[src/rtl/bbtron_pkg.sv]
// Shared constants, state encoding and small helpers for the bbtron fetch stage.
package bbtron_pkg;

   localparam int ADDR_W     = 10;
   localparam int INSTR_W    = 32;
   localparam int OPCODE_MSB = 31;
   localparam int OPCODE_LSB = 26;
   localparam int CNT_W      = 32;

   localparam logic [5:0]        HALT_OPCODE      = 6'h3F;
   localparam logic [ADDR_W-1:0] RESET_PC_DEFAULT = 10'd0;

   typedef enum logic [0:0] {
      RUN    = 1'b0,
      HALTED = 1'b1
   } fetch_state_t;

   function automatic logic is_halt(input logic [INSTR_W-1:0] instr);
      return (instr[OPCODE_MSB:OPCODE_LSB] == HALT_OPCODE);
   endfunction

   function automatic logic [CNT_W-1:0] sat_inc(input logic [CNT_W-1:0] value);
      return (value == 32'hFFFF_FFFF) ? value : (value + 32'd1);
   endfunction

endpackage

[src/rtl/fetch_unit_if.sv]
// Bundle of memory, control and decode-side signals of the fetch stage.
// The fetch_count member exists only when FETCH_PERF_CNT_EN is defined.
interface fetch_unit_if;
   import bbtron_pkg::*;

   logic [ADDR_W-1:0]  mem_addr;
   logic [INSTR_W-1:0] mem_data;
   logic               stall;
   logic               branch_taken;
   logic [ADDR_W-1:0]  branch_target;
   logic               resume;
   logic [INSTR_W-1:0] instr_out;
   logic [ADDR_W-1:0]  pc_out;
   logic               instr_valid;
   logic               halted;
`ifdef FETCH_PERF_CNT_EN
   logic [CNT_W-1:0]   fetch_count;

   modport master (
      output mem_addr, instr_out, pc_out, instr_valid, halted, fetch_count,
      input  mem_data, stall, branch_taken, branch_target, resume
   );
   modport slave (
      input  mem_addr, instr_out, pc_out, instr_valid, halted, fetch_count,
      output mem_data, stall, branch_taken, branch_target, resume
   );
`else
   modport master (
      output mem_addr, instr_out, pc_out, instr_valid, halted,
      input  mem_data, stall, branch_taken, branch_target, resume
   );
   modport slave (
      input  mem_addr, instr_out, pc_out, instr_valid, halted,
      output mem_data, stall, branch_taken, branch_target, resume
   );
`endif

endinterface

[src/rtl/fetch_unit_pc_reg.sv]
// Program counter register: load has priority over increment; increment wraps
// modulo 2^ADDR_W.
module pc_reg
   import bbtron_pkg::*;
#(
   parameter logic [ADDR_W-1:0] RESET_PC = RESET_PC_DEFAULT
) (
   input  logic              clock,
   input  logic              reset,
   input  logic              load_en,
   input  logic [ADDR_W-1:0] load_val,
   input  logic              inc_en,
   output logic [ADDR_W-1:0] pc
);

   logic [ADDR_W-1:0] pc_d;
   logic [ADDR_W-1:0] pc_q;

   // Next PC selection
   always_comb begin
      pc_d = pc_q;
      if (load_en) begin
         pc_d = load_val;
      end else if (inc_en) begin
         pc_d = pc_q + 10'd1;
      end else begin
         pc_d = pc_q;
      end
   end

   // PC register
   always_ff @(posedge clock) begin
      if (reset) begin
         pc_q <= RESET_PC;
      end else begin
         pc_q <= pc_d;
      end
   end

   assign pc = pc_q;

endmodule

[src/rtl/fetch_unit.sv]
// Fetch stage: PC sequencing, branch flush, stall hold and HALT/resume control.
// Define FETCH_PERF_CNT_EN to add a saturating count of accepted instructions.
module fetch_unit
   import bbtron_pkg::*;
#(
   parameter logic [ADDR_W-1:0] RESET_PC = RESET_PC_DEFAULT
) (
   input  logic         clock,
   input  logic         reset,
   fetch_unit_if.master bus
);

   fetch_state_t       state_d,     state_q;
   logic [INSTR_W-1:0] instr_out_d, instr_out_q;
   logic [ADDR_W-1:0]  pc_out_d,    pc_out_q;
   logic               valid_d,     valid_q;
   logic               halted_d,    halted_q;
   logic               pc_load;
   logic               pc_inc;
   logic               accept;
   logic [ADDR_W-1:0]  pc;

   pc_reg #(
      .RESET_PC (RESET_PC)
   ) u_pc_reg (
      .clock    (clock),
      .reset    (reset),
      .load_en  (pc_load),
      .load_val (bus.branch_target),
      .inc_en   (pc_inc),
      .pc       (pc)
   );

   // Control FSM next-state and output-register next values
   always_comb begin
      state_d     = state_q;
      instr_out_d = instr_out_q;
      pc_out_d    = pc_out_q;
      valid_d     = valid_q;
      halted_d    = halted_q;
      pc_load     = 1'b0;
      pc_inc      = 1'b0;
      accept      = 1'b0;
      case (state_q)
         RUN: begin
            if (bus.branch_taken) begin
               // wrong-path word still loads, but is never marked valid
               pc_load     = 1'b1;
               instr_out_d = bus.mem_data;
               pc_out_d    = pc;
               valid_d     = 1'b0;
            end else if (bus.stall) begin
               valid_d = valid_q;
            end else begin
               accept      = 1'b1;
               pc_inc      = 1'b1;
               instr_out_d = bus.mem_data;
               pc_out_d    = pc;
               valid_d     = 1'b1;
               if (is_halt(bus.mem_data)) begin
                  state_d  = HALTED;
                  halted_d = 1'b1;
               end else begin
                  state_d  = RUN;
                  halted_d = 1'b0;
               end
            end
         end
         HALTED: begin
            valid_d = 1'b0;
            pc_load = bus.branch_taken;
            if (bus.resume) begin
               state_d  = RUN;
               halted_d = 1'b0;
            end else begin
               state_d  = HALTED;
               halted_d = 1'b1;
            end
         end
         default: begin
            state_d  = RUN;
            valid_d  = 1'b0;
            halted_d = 1'b0;
         end
      endcase
   end

   // State and decode-side output registers
   always_ff @(posedge clock) begin
      if (reset) begin
         state_q     <= RUN;
         instr_out_q <= 32'h0000_0000;
         pc_out_q    <= 10'd0;
         valid_q     <= 1'b0;
         halted_q    <= 1'b0;
      end else begin
         state_q     <= state_d;
         instr_out_q <= instr_out_d;
         pc_out_q    <= pc_out_d;
         valid_q     <= valid_d;
         halted_q    <= halted_d;
      end
   end

`ifdef FETCH_PERF_CNT_EN
   logic [CNT_W-1:0] fetch_count_d, fetch_count_q;

   // Saturating count of accepted instructions
   always_comb begin
      fetch_count_d = fetch_count_q;
      if (accept) begin
         fetch_count_d = sat_inc(fetch_count_q);
      end else begin
         fetch_count_d = fetch_count_q;
      end
   end

   // Performance counter register
   always_ff @(posedge clock) begin
      if (reset) begin
         fetch_count_q <= 32'd0;
      end else begin
         fetch_count_q <= fetch_count_d;
      end
   end

   assign bus.fetch_count = fetch_count_q;
`endif

   assign bus.mem_addr    = pc;
   assign bus.instr_out   = instr_out_q;
   assign bus.pc_out      = pc_out_q;
   assign bus.instr_valid = valid_q;
   assign bus.halted      = halted_q;

endmodule

[src/flat_wrapper.sv]
// flat-port wrapper written by rule: the top's interface ports become plain ports
module fetch_unit_flat import bbtron_pkg::*;
#(
   parameter logic [ADDR_W-1:0] RESET_PC = RESET_PC_DEFAULT
)
  (clock, reset, bus_mem_addr, bus_instr_out, bus_pc_out, bus_instr_valid, bus_halted, bus_mem_data, bus_stall, bus_branch_taken, bus_branch_target, bus_resume);
  fetch_unit_if bus_i ();
  input  logic clock;
  input  logic reset;
  output wire logic [$bits(bus_i.mem_addr)-1:0] bus_mem_addr;
  output wire logic [$bits(bus_i.instr_out)-1:0] bus_instr_out;
  output wire logic [$bits(bus_i.pc_out)-1:0] bus_pc_out;
  output wire logic [$bits(bus_i.instr_valid)-1:0] bus_instr_valid;
  output wire logic [$bits(bus_i.halted)-1:0] bus_halted;
  input wire logic [$bits(bus_i.mem_data)-1:0] bus_mem_data;
  input wire logic [$bits(bus_i.stall)-1:0] bus_stall;
  input wire logic [$bits(bus_i.branch_taken)-1:0] bus_branch_taken;
  input wire logic [$bits(bus_i.branch_target)-1:0] bus_branch_target;
  input wire logic [$bits(bus_i.resume)-1:0] bus_resume;
  assign bus_mem_addr = bus_i.mem_addr;
  assign bus_instr_out = bus_i.instr_out;
  assign bus_pc_out = bus_i.pc_out;
  assign bus_instr_valid = bus_i.instr_valid;
  assign bus_halted = bus_i.halted;
  assign bus_i.mem_data = bus_mem_data;
  assign bus_i.stall = bus_stall;
  assign bus_i.branch_taken = bus_branch_taken;
  assign bus_i.branch_target = bus_branch_target;
  assign bus_i.resume = bus_resume;
  fetch_unit #(.RESET_PC(RESET_PC)) u_core (.clock(clock), .reset(reset), .bus(bus_i));
endmodule
[config.mk]
export PLATFORM = ihp-sg13g2
export DESIGN_NAME = fetch_unit_flat
export DESIGN_NICKNAME = d
export VERILOG_FILES = /design/src/rtl/bbtron_pkg.sv /design/src/rtl/fetch_unit_if.sv /design/src/rtl/fetch_unit_pc_reg.sv /design/src/rtl/fetch_unit.sv /design/src/flat_wrapper.sv
export SDC_FILE = /design/constraint.sdc
export NUM_CORES = 1
export LEC_CHECK = 0
export ABC_AREA = 1
export ABC_CLOCK_PERIOD_IN_PS = 3000
export BUFFER_PORTS_ARGS = -buffer_cell sg13g2_buf_2
export CORE_MARGIN = 25
export CORE_UTILIZATION = 29
export DETAILED_ROUTE_END_ITERATION = 8
export PLACE_DENSITY = 0.59
export RECOVER_POWER = 25
export SETUP_SLACK_MARGIN = 0.1
export SYNTH_ARGS = -nofsm -noshare
export SYNTH_HDL_FRONTEND = slang
export SYNTH_SLANG_ARGS = --single-unit
[constraint.sdc]
create_clock -name clock -period 3 [get_ports clock]
set_input_delay 0.9 -clock clock [delete_from_list [all_inputs] [get_ports clock]]
set_output_delay 0.9 -clock clock [all_outputs]
set_load 0.005 [all_outputs]
==> run metrics, run 1 <==
vias after detailed routing 2214; Worst Tran Pin Value 0.340 ns; Slew headroom 86.4%; HP Start u_core.bus.halted$_SDFFE_PP0P_; die area 30100 µm²; Reg-to-Reg End u_core.bus.instr_out[1]$_SDFFE_PP0P_; post-CTS setup buffers 0; maxcap violations 0; number of diodes 0; outcome complete, no violations; Worst Hold End u_core.bus.halted$_SDFFE_PP0P_; GRT Metal2 Usage 10.9%; Final setup viols 0; Area Overhead vs Synth 32.5%; Most Crowded Layer GR Metal2; Metal3 Use GR 8.81%; period utilization 66.9%; f_max 499 MHz; RD Place Congestion 0.535; die height 174 µm; area share of the largest cell type after synthesis 60.9%; vias in the first global route 2314; TritonCTS clock tree built; Netlist cell types 17; VDD IR max 0.00245 V; sequential element share of the synthesized area 60.9%; leakage power 0.579 µW; Tapcell Cnt 0; crit end category flip-flop; max FFs per register 32; ANT nets after route 0; clock slew seen by the registers of the worst setup and hold paths 0.05 ns; Detailed Place HPWL 9140 µm; Placeable Area 14900 µm²; H-tree depth 3; Post-synth top flop dfrbpq_1; Clock Tree Buf Depth 2; GR Overflow Total 0; arrival time at the worst endpoint 2.12 ns; Initial DRT Pass Iterations 4; leading area contributor after synthesis dfrbpq_1; RSZ-0062 raised after global routing no; Worst Setup Path Type in2reg; DRT iter0 DRCs 79; CTS Root Cell buf_4; Metal4 track demand over resource 0%; Mapped Area 4430 µm²; Ys Warns 1; clock sinks 55; Synth Instances 267; R2R depth 6; CTS Hold Bufs 0; crit path time final 2.01 ns; synthesized area per cell 16.6 µm²; die width 174 µm; share of layout cells above drive strength 1 20.7%; Tot GR Track Use 4.88%; Reg-to-Reg Start u_core.state_q$_SDFF_PP0_; #FFs+latches synth 55; Resized Gates After CTS 0; worst skew pair latency 0.24 ns; top fanout value on the critical path 8; PD cells 248 nW/µm²; Placement Rows 32; clk_skew 0.00207 ns; largest net degree at the start of global routing 9; HP Class reg2reg; reg2reg setup slack 1.64 ns; IO buf count 100; initial antenna violation count 0; max-slew violation count 0; Total Negative Setup Slacks 0 ns; vias per cell 5.03; WL/cell 24.7 µm; first-pass GRT wire length 16200 µm; Min-Delay Path Depth 2; Residual DRC 0; starting density of the core 29.8%; Hold Fails Final Rpt 0; Final WS setup 0.994 ns; Synth area leaders dfrbpq_1, a21oi_1, o21ai_1; number of CTS-inserted buffers 9; CP Data Required Time 3.11 ns; DP Worst Slack 0.812 ns; max-fanout violation count 0; Post-synth top cells a21oi_1, dfrbpq_1, inv_1; fin nets 488; Routed WL 10900 µm; Startpoint Class input pin; IO Pins 101
==> logic make-up (layout without fill, tap and decap cells) <==
group | count (synthesis) | in the layout | share of synthesized area [%]
other cells | 1 | 55 | 0.164
simple gates | 34 | 34 | 7.01
buf+inv | 68 | 187 | 9.06
compound gates | 109 | 109 | 22.9
flops | 55 | 55 | 60.9
==> metrics by stage <==
stage / instance area, µm² / hold WS (ns) / instances / power (µW) / util (%)
finish: 5870 / 0.308 / 440 / 1450 / 39.5
global route: 5870 / 0.333 / 440 / 1520 / 39.5
CTS: 5930 / 0.314 / 440 / 1470 / 39.9
detailed placement: 5790 / 0.298 / 430 / 1210 / 39.0
global placement: 5790 / 0.295 / 430 / 1200 / 39.0
floorplan: 4820 / 0.290 / 321 / 1130 / -
==> layer usage <==
layer | vias up | routed length (µm) | share of wire (%)
Metal1 | 1225 | - | -
Metal2 | 971 | 5290 | 49
Metal3 | 18 | 5470 | 50
Metal4 | 0 | 108 | 0.99
Metal5 | - | 0 | 0
==> critical path, cell delays in order <==
cell	delay (ns)
buf_1	0.11
inv_1	0.10
a21oi_1	0.29
buf_1	0.21
buf_1	0.13
buf_1	0.18
o21ai_1	0.11
a21oi_1	0.08
==> final cells by class <==
cell class	instances	area, µm²
clock inverter	1	5.44
sequential	55	2690
inverter	53	290
tie	55	399
fill	985	9000
multi-input combinational	143	1300
timing repair buffer	124	1040
clock buffer	9	131
==> cells in the final DEF (no fill, tap or decap) <==
master	synthesis	final
a21oi_1	55	55
a221oi_1	2	2
a22oi_1	8	8
buf_1	14	45
buf_2	1	79
buf_4	0	9
dfrbpq_1	55	55
inv_1	52	53
inv_2	1	1
nand2_1	11	11
nand2_2	2	2
nand3_1	10	10
nand4_1	1	1
nor2_1	5	5
nor3_1	0	3
nor4_1	2	2
o21ai_1	44	44
tiehi	1	55
==> where the power goes <==
group / switching, µW / internal (µW) / total, µW
combinational: 72.8 / 56.1 / 129
sequential: 18.0 / 1040 / 1060
clock: 156 / 112 / 268
total: 247 / 1210 / 1450
==> how the worst max path moves through the flow <==
| stage | startpoint | to | slack, ns |
|---|---|---|---|
| global placement | bus_branch_taken | u_core.bus.instr_out[20]$_SDFFE_PP0P_ | 0.89 |
| detailed placement | bus_branch_taken | u_core.bus.instr_out[1]$_SDFFE_PP0P_ | 0.81 |
| global route | bus_branch_taken | u_core.bus.instr_out[1]$_SDFFE_PP0P_ | 0.85 |
| finish | bus_branch_taken | u_core.bus.instr_out[1]$_SDFFE_PP0P_ | 0.99 |
| floorplan | bus_branch_taken | u_core.bus.instr_out[10]$_SDFFE_PP0P_ | 1.40 |
| CTS | bus_branch_taken | u_core.bus.instr_out[1]$_SDFFE_PP0P_ | 1.01 |
(Power assumes the default switching activity.)
==> run 2, diff against run 1 <==
ABC_CLOCK_PERIOD_IN_PS = 2100   (was 3000)
clock period = 2.1 ns   (was 3 ns; I/O delays follow)
==> run 2 against run 1 <==
Non-clock buffer count up 5; highest routed layer unchanged; clock-buffer cell count unchanged; critical path type unchanged; final area up 0.83%; clock skew about the same; flip-flop and latch count unchanged; cell count up 1.1%.
==> run metrics, run 2 (synthesis gave the netlist of run 1 again) <==
clock sinks 55 (unchanged); Routed WL 10700 µm (was 10900 µm); f_max 659 MHz; Clock Tree Buf Depth 2 (unchanged); RSZ-0062 raised after global routing no (unchanged); Residual DRC 0 (unchanged); Tapcell Cnt 0 (unchanged); routed wl Metal4 39 µm (was 108 µm); DRT iter0 DRCs 72 (was 79); vias per cell 4.91 (was 5.03); initial antenna violation count 0 (unchanged); GR Overflow Total 0 (unchanged); Worst Tran Pin Value 0.224 ns (was 0.340 ns); outcome complete, no violations (unchanged); PD cells 350 nW/µm² (was 248 nW/µm²); starting density of the core 29.8% (unchanged); die area 30100 µm² (unchanged); Worst Setup Path Type in2reg (unchanged); CP Data Required Time 2.22 ns (was 3.11 ns); H-tree depth 3 (unchanged); Tot Pwr 2070 µW (was 1450 µW); Reg-to-Reg Start u_core.u_pc_reg.pc[1]$_SDFFE_PP0P_ (was u_core.state_q$_SDFF_PP0_); HP Class reg2reg (unchanged); post-route cell area 5910 µm² (was 5870 µm²); DP Worst Slack 0.400 ns (was 0.812 ns); Placeable Area 14900 µm² (unchanged); crit end category flip-flop (unchanged); top fanout value on the critical path 8 (unchanged); worst setup path start bus_branch_taken (unchanged); period utilization 72.3%; Detailed Place HPWL 9020 µm (was 9140 µm); die width 174 µm (unchanged); max-fanout violation count 0 (unchanged); clk_skew 0.00182 ns (was 0.00207 ns); IO Pins 101 (unchanged); max FFs per register 32 (unchanged); WL Metal2 5120 µm (was 5290 µm); post-CTS setup buffers 0 (unchanged); leakage power 0.576 µW (was 0.579 µW); TritonCTS clock tree built (unchanged); crit path time final 1.52 ns; RD Place Congestion 0.534 (was 0.535); fin nets 493 (was 488); ANT nets after route 0 (unchanged); Resized Gates After CTS 0 (unchanged); commonest non-fill, non-tap cell in the layout buf_2 (unchanged); Slew headroom 91.1% (was 86.4%); final core occ 39.8% (was 39.5%); die height 174 µm (unchanged); Initial DRT Pass Iterations 4 (unchanged); largest net degree at the start of global routing 9 (unchanged); worst skew pair latency 0.23 ns (was 0.24 ns); Startpoint Class input pin (unchanged); VDD IR max 0.00454 V (was 0.00245 V); Area Overhead vs Synth 33.6% (was 32.5%); WL/cell 24.0 µm (was 24.7 µm); IO buf count 100 (unchanged); Total Negative Setup Slacks 0 ns (unchanged); number of CTS-inserted buffers 9 (unchanged); fillers 986 (was 985); arrival time at the worst endpoint 1.63 ns (was 2.12 ns); Final setup viols 0 (unchanged); vias after detailed routing 2186 (was 2214); CTS Hold Bufs 0 (unchanged); Metal3 WL 5500 µm (was 5470 µm); number of diodes 0 (unchanged); vias in the first global route 2337 (was 2314); max-slew violation count 0 (unchanged); Placement Rows 32 (unchanged); share of layout cells above drive strength 1 20.0% (was 20.7%); Tot GR Track Use 4.81% (was 4.88%); Final WS setup 0.582 ns (was 0.994 ns); CTS Root Cell buf_4 (unchanged); maxcap violations 0 (unchanged); placed cell area 5830 µm² (was 5790 µm²); Hold Fails Final Rpt 0 (unchanged); HP Start u_core.bus.instr_valid$_SDFFE_PP0P_ (was u_core.bus.halted$_SDFFE_PP0P_); first-pass GRT wire length 15800 µm (was 16200 µm); clock slew seen by the registers of the worst setup and hold paths 0.05 ns (about the same); most frequent cells in the layout buf_2, a21oi_1, buf_1, dfrbpq_1, tiehi (was buf_2, a21oi_1, dfrbpq_1, tiehi, inv_1)
[run 2: changes by cell type in the layout (fill, tap and decap cells not counted), sizes merged]
cell / delta
buf: +5
[run 2: worst max-delay path, stage by stage]
cell and delay (ns):
buf_1 0.12, inv_1 0.10, a21oi_1 0.14, buf_1 0.22, buf_1 0.20, buf_1 0.11
o21ai_1 0.06, a21oi_1 0.06
[run 2: path summary, 6_finish.rpt]
| path | endpoint | slack [ns] | depth (start not counted) |
|---|---|---|---|
| setup / recovery | u_core.bus.instr_out[14]$_SDFFE_PP0P_ | 0.58 | 8 |
| hold / removal | u_core.bus.instr_valid$_SDFFE_PP0P_ | 0.31 | 2 |
| setup reg to reg | u_core.u_pc_reg.pc[8]$_SDFFE_PP0P_ | 0.92 | 8 |
| hold reg to reg | u_core.bus.instr_valid$_SDFFE_PP0P_ | 0.31 | 2 |
[run 2: where the power goes]
group / internal, µW / switching [µW]
logic: 80.4 / 105
clock network: 160 / 217
registers: 1490 / 25.3
[run 2: final cells by class]
type	instances	area (µm²)	share of cell area (%)
clock buffer	9	131	2.21
timing repair buffer	129	1070	18.1
sequential	55	2690	45.6
inverter	53	290	4.91
tie	55	399	6.75
clock inverter	1	5.44	0.0920
multi-input combinational	143	1320	22.4
[run 2: through the flow]
stage | hold slack, ns | cells
after floorplan | 0.290 | 321
after global routing | 0.342 | 445
after global placement | 0.298 | 435
after detailed placement | 0.299 | 435
after CTS | 0.315 | 445
final | 0.311 | 445
[run 2: per-layer routing]
metal	global-route usage [%]	share of wire [%]
Metal3	8.84	52
Metal2	10.5	48
Metal5	0	0
Metal4	0	0.37
==> run 3, diff against run 2 <==
ABC_CLOCK_PERIOD_IN_PS = 1300   (was 2100)
PLACE_DENSITY = 0.61   (was 0.59)
clock period = 1.3 ns   (was 2.1 ns; I/O delays follow)
==> run 3 against run 2 <==
Critical path depth is the same; worst setup slack lost 0.41 ns; clock power grew 66%; critical path type is now reg2reg; flip-flop and latch count is the same; sequential power grew 62%; die area is the same; highest routed layer unchanged; non-clock buffer count grew 6; final area grew 1.4%; global-route usage is essentially flat; cell count grew 1.3%; largest power group unchanged.
==> run metrics, run 3 (synthesis gave the netlist of run 1 again) <==
f_max 884 MHz; WL/cell 23.6 µm (was 24.0 µm); Detailed Place HPWL 8980 µm (was 9020 µm); starting density of the core 29.8% (unchanged); final cell count without fillers 451 (was 445); clock slew seen by the registers of the worst setup and hold paths 0.05 ns (about the same); VDD IR max 0.0113 V (was 0.00454 V); clk_skew 0.00303 ns (was 0.00182 ns); Metal3 Use GR 8.80% (was 8.84%); vias in the first global route 2364 (was 2337); H-tree depth 3 (unchanged); largest net degree at the start of global routing 9 (unchanged); top fanout value on the critical path 4 (was 8); Final setup viols 0 (unchanged); final core occ 40.4% (was 39.8%); die area 30100 µm² (unchanged); Area Overhead vs Synth 35.5% (was 33.6%); initial antenna violation count 0 (unchanged); Worst Setup Path Type reg2reg (was in2reg); CP cell instances nand2_2, nor3_2, nand3_1, nor3_2, nand2_2, nand2_2, nand3_1, a21oi_1 (was buf_1, inv_1, a21oi_1, buf_1, buf_1, buf_1, o21ai_1, a21oi_1); crit path time final 1.13 ns; vias per cell 4.87 (was 4.91); Placement Rows 32 (unchanged); outcome complete, no violations (unchanged); CP Buf/Inv Count 0 (was 5); DRT iter0 DRCs 80 (was 72); fin nets 499 (was 493); Min-Delay Path Depth 2 (unchanged); placed insts 433 (was 435); Crit path top cell by count nand2_2 (was buf_1); post-route cell area 6000 µm² (was 5910 µm²); Final WS setup 0.168 ns (was 0.582 ns); TritonCTS clock tree built (unchanged); max-slew violation count 0 (unchanged); PD cells 562 nW/µm² (was 350 nW/µm²); CP peak stage delay 0.20 ns (was 0.22 ns); Metal3 WL 5440 µm (was 5500 µm); IO buf count 100 (unchanged); IO Pins 101 (unchanged); commonest non-fill, non-tap cell in the layout buf_2 (unchanged); worst skew pair latency 0.23 ns (about the same); GR Overflow Total 0 (unchanged); vias after detailed routing 2197 (was 2186); fillers 979 (was 986); number of CTS-inserted buffers 9 (unchanged); Worst Tran Pin Value 0.216 ns (was 0.224 ns); CTS Root Cell buf_4 (unchanged); Most Crowded Layer GR Metal2 (unchanged); ANT nets after route 0 (unchanged); Startpoint Class flip-flop (was input pin); CP Depth 8 (unchanged); die width 174 µm (unchanged); Clock Tree Buf Depth 2 (unchanged); Hold Fails Final Rpt 0 (unchanged); Residual DRC 0 (unchanged); arrival time at the worst endpoint 1.24 ns (was 1.63 ns); max-fanout violation count 0 (unchanged); Tot GR Track Use 4.79% (was 4.81%); most frequent cells in the layout buf_2, a21oi_1, tiehi (was buf_2, a21oi_1, buf_1, dfrbpq_1, tiehi); multi-input logic area 1330 µm² (was 1320 µm²); max FFs per register 32 (unchanged); maxcap violations 0 (unchanged); RD Place Congestion 0.538 (was 0.534); leakage power 0.571 µW (was 0.576 µW); Slew headroom 91.4% (was 91.1%); R2R depth 8 (unchanged); GRT Metal2 Usage 10.5% (about the same); clock sinks 55 (unchanged); FF/Latch Area 2700 µm² (was 2690 µm²); die height 174 µm (unchanged); share of layout cells above drive strength 1 22.8% (was 20.0%); WL Metal2 5200 µm (was 5120 µm); RSZ-0062 raised after global routing yes (was no); placed cell area 5850 µm² (was 5830 µm²); first-pass GRT wire length 16100 µm (was 15800 µm); Tapcell Cnt 0 (unchanged); Initial DRT Pass Iterations 4 (unchanged); Placeable Area 14900 µm² (unchanged); Routed WL 10700 µm (about the same); CP top delay family simple AND/OR/NAND/NOR gates (was buffers and inverters); crit end category flip-flop (unchanged); DP Worst Slack -0.0181 ns (was 0.400 ns); period utilization 87.1%; CP max-delay cell dfrbpq_2 (was buf_1); routed wl Metal4 24 µm (was 39 µm); number of diodes 0 (unchanged); CP Data Required Time 1.41 ns (was 2.22 ns); HP Class reg2reg (unchanged); Metal4 track demand over resource 0% (unchanged); CTS Hold Bufs 0 (unchanged); Total Negative Setup Slacks 0 ns (unchanged)
run 3: final timing paths:
kind              slack, ns                            endpoint                               start
setup reg to reg       0.17  u_core.u_pc_reg.pc[9]$_SDFFE_PP0P_  u_core.u_pc_reg.pc[0]$_SDFFE_PP0P_
hold reg to reg        0.31      u_core.bus.halted$_SDFFE_PP0P_      u_core.bus.halted$_SDFFE_PP0P_
hold / removal         0.31      u_core.bus.halted$_SDFFE_PP0P_      u_core.bus.halted$_SDFFE_PP0P_
setup / recovery       0.17  u_core.u_pc_reg.pc[9]$_SDFFE_PP0P_  u_core.u_pc_reg.pc[0]$_SDFFE_PP0P_
run 3: area by class of cell:
cell class                 instances  area share (%)
sequential                        55            45.0
tie                               55            6.65
multi-input combinational        143            22.1
timing repair buffer             135            19.1
clock inverter                     1          0.0907
inverter                          53            4.87
clock buffer                       9            2.18
run 3: worst min-delay path, cell delays in order, from the launching register on:
cell      delay, ns
dfrbpq_1       0.19
nand2_1        0.04
a21oi_1        0.05
run 3: metrics by stage:
step	hold WS, ns	total power (µW)
after floorplan	0.290	2600
after global placement	0.298	2790
after detailed placement	0.302	2790
after CTS	0.297	3420
after global routing	0.285	3530
final	0.310	3370
run 3: report_power, final:
part | switching, µW | internal [µW] | total [µW]
logic | 171 | 137 | 308
registers | 41.2 | 2400 | 2440
clock network | 366 | 258 | 625
total | 578 | 2790 | 3370
run 3: repair_timing:
item | CTS | global route
setup buffers | 0 | 8
endpoints found under the hold margin | 0 | 0
setup endpoints to repair | 0 | 3
gates resized for setup | 0 | 4
run 3: routing by layer:
metal / part of all wire [%] / vias up
Metal5: 0 / -
Metal4: 0.23 / 0
Metal3: 51 / 8
Metal2: 49 / 940
Metal1: - / 1249
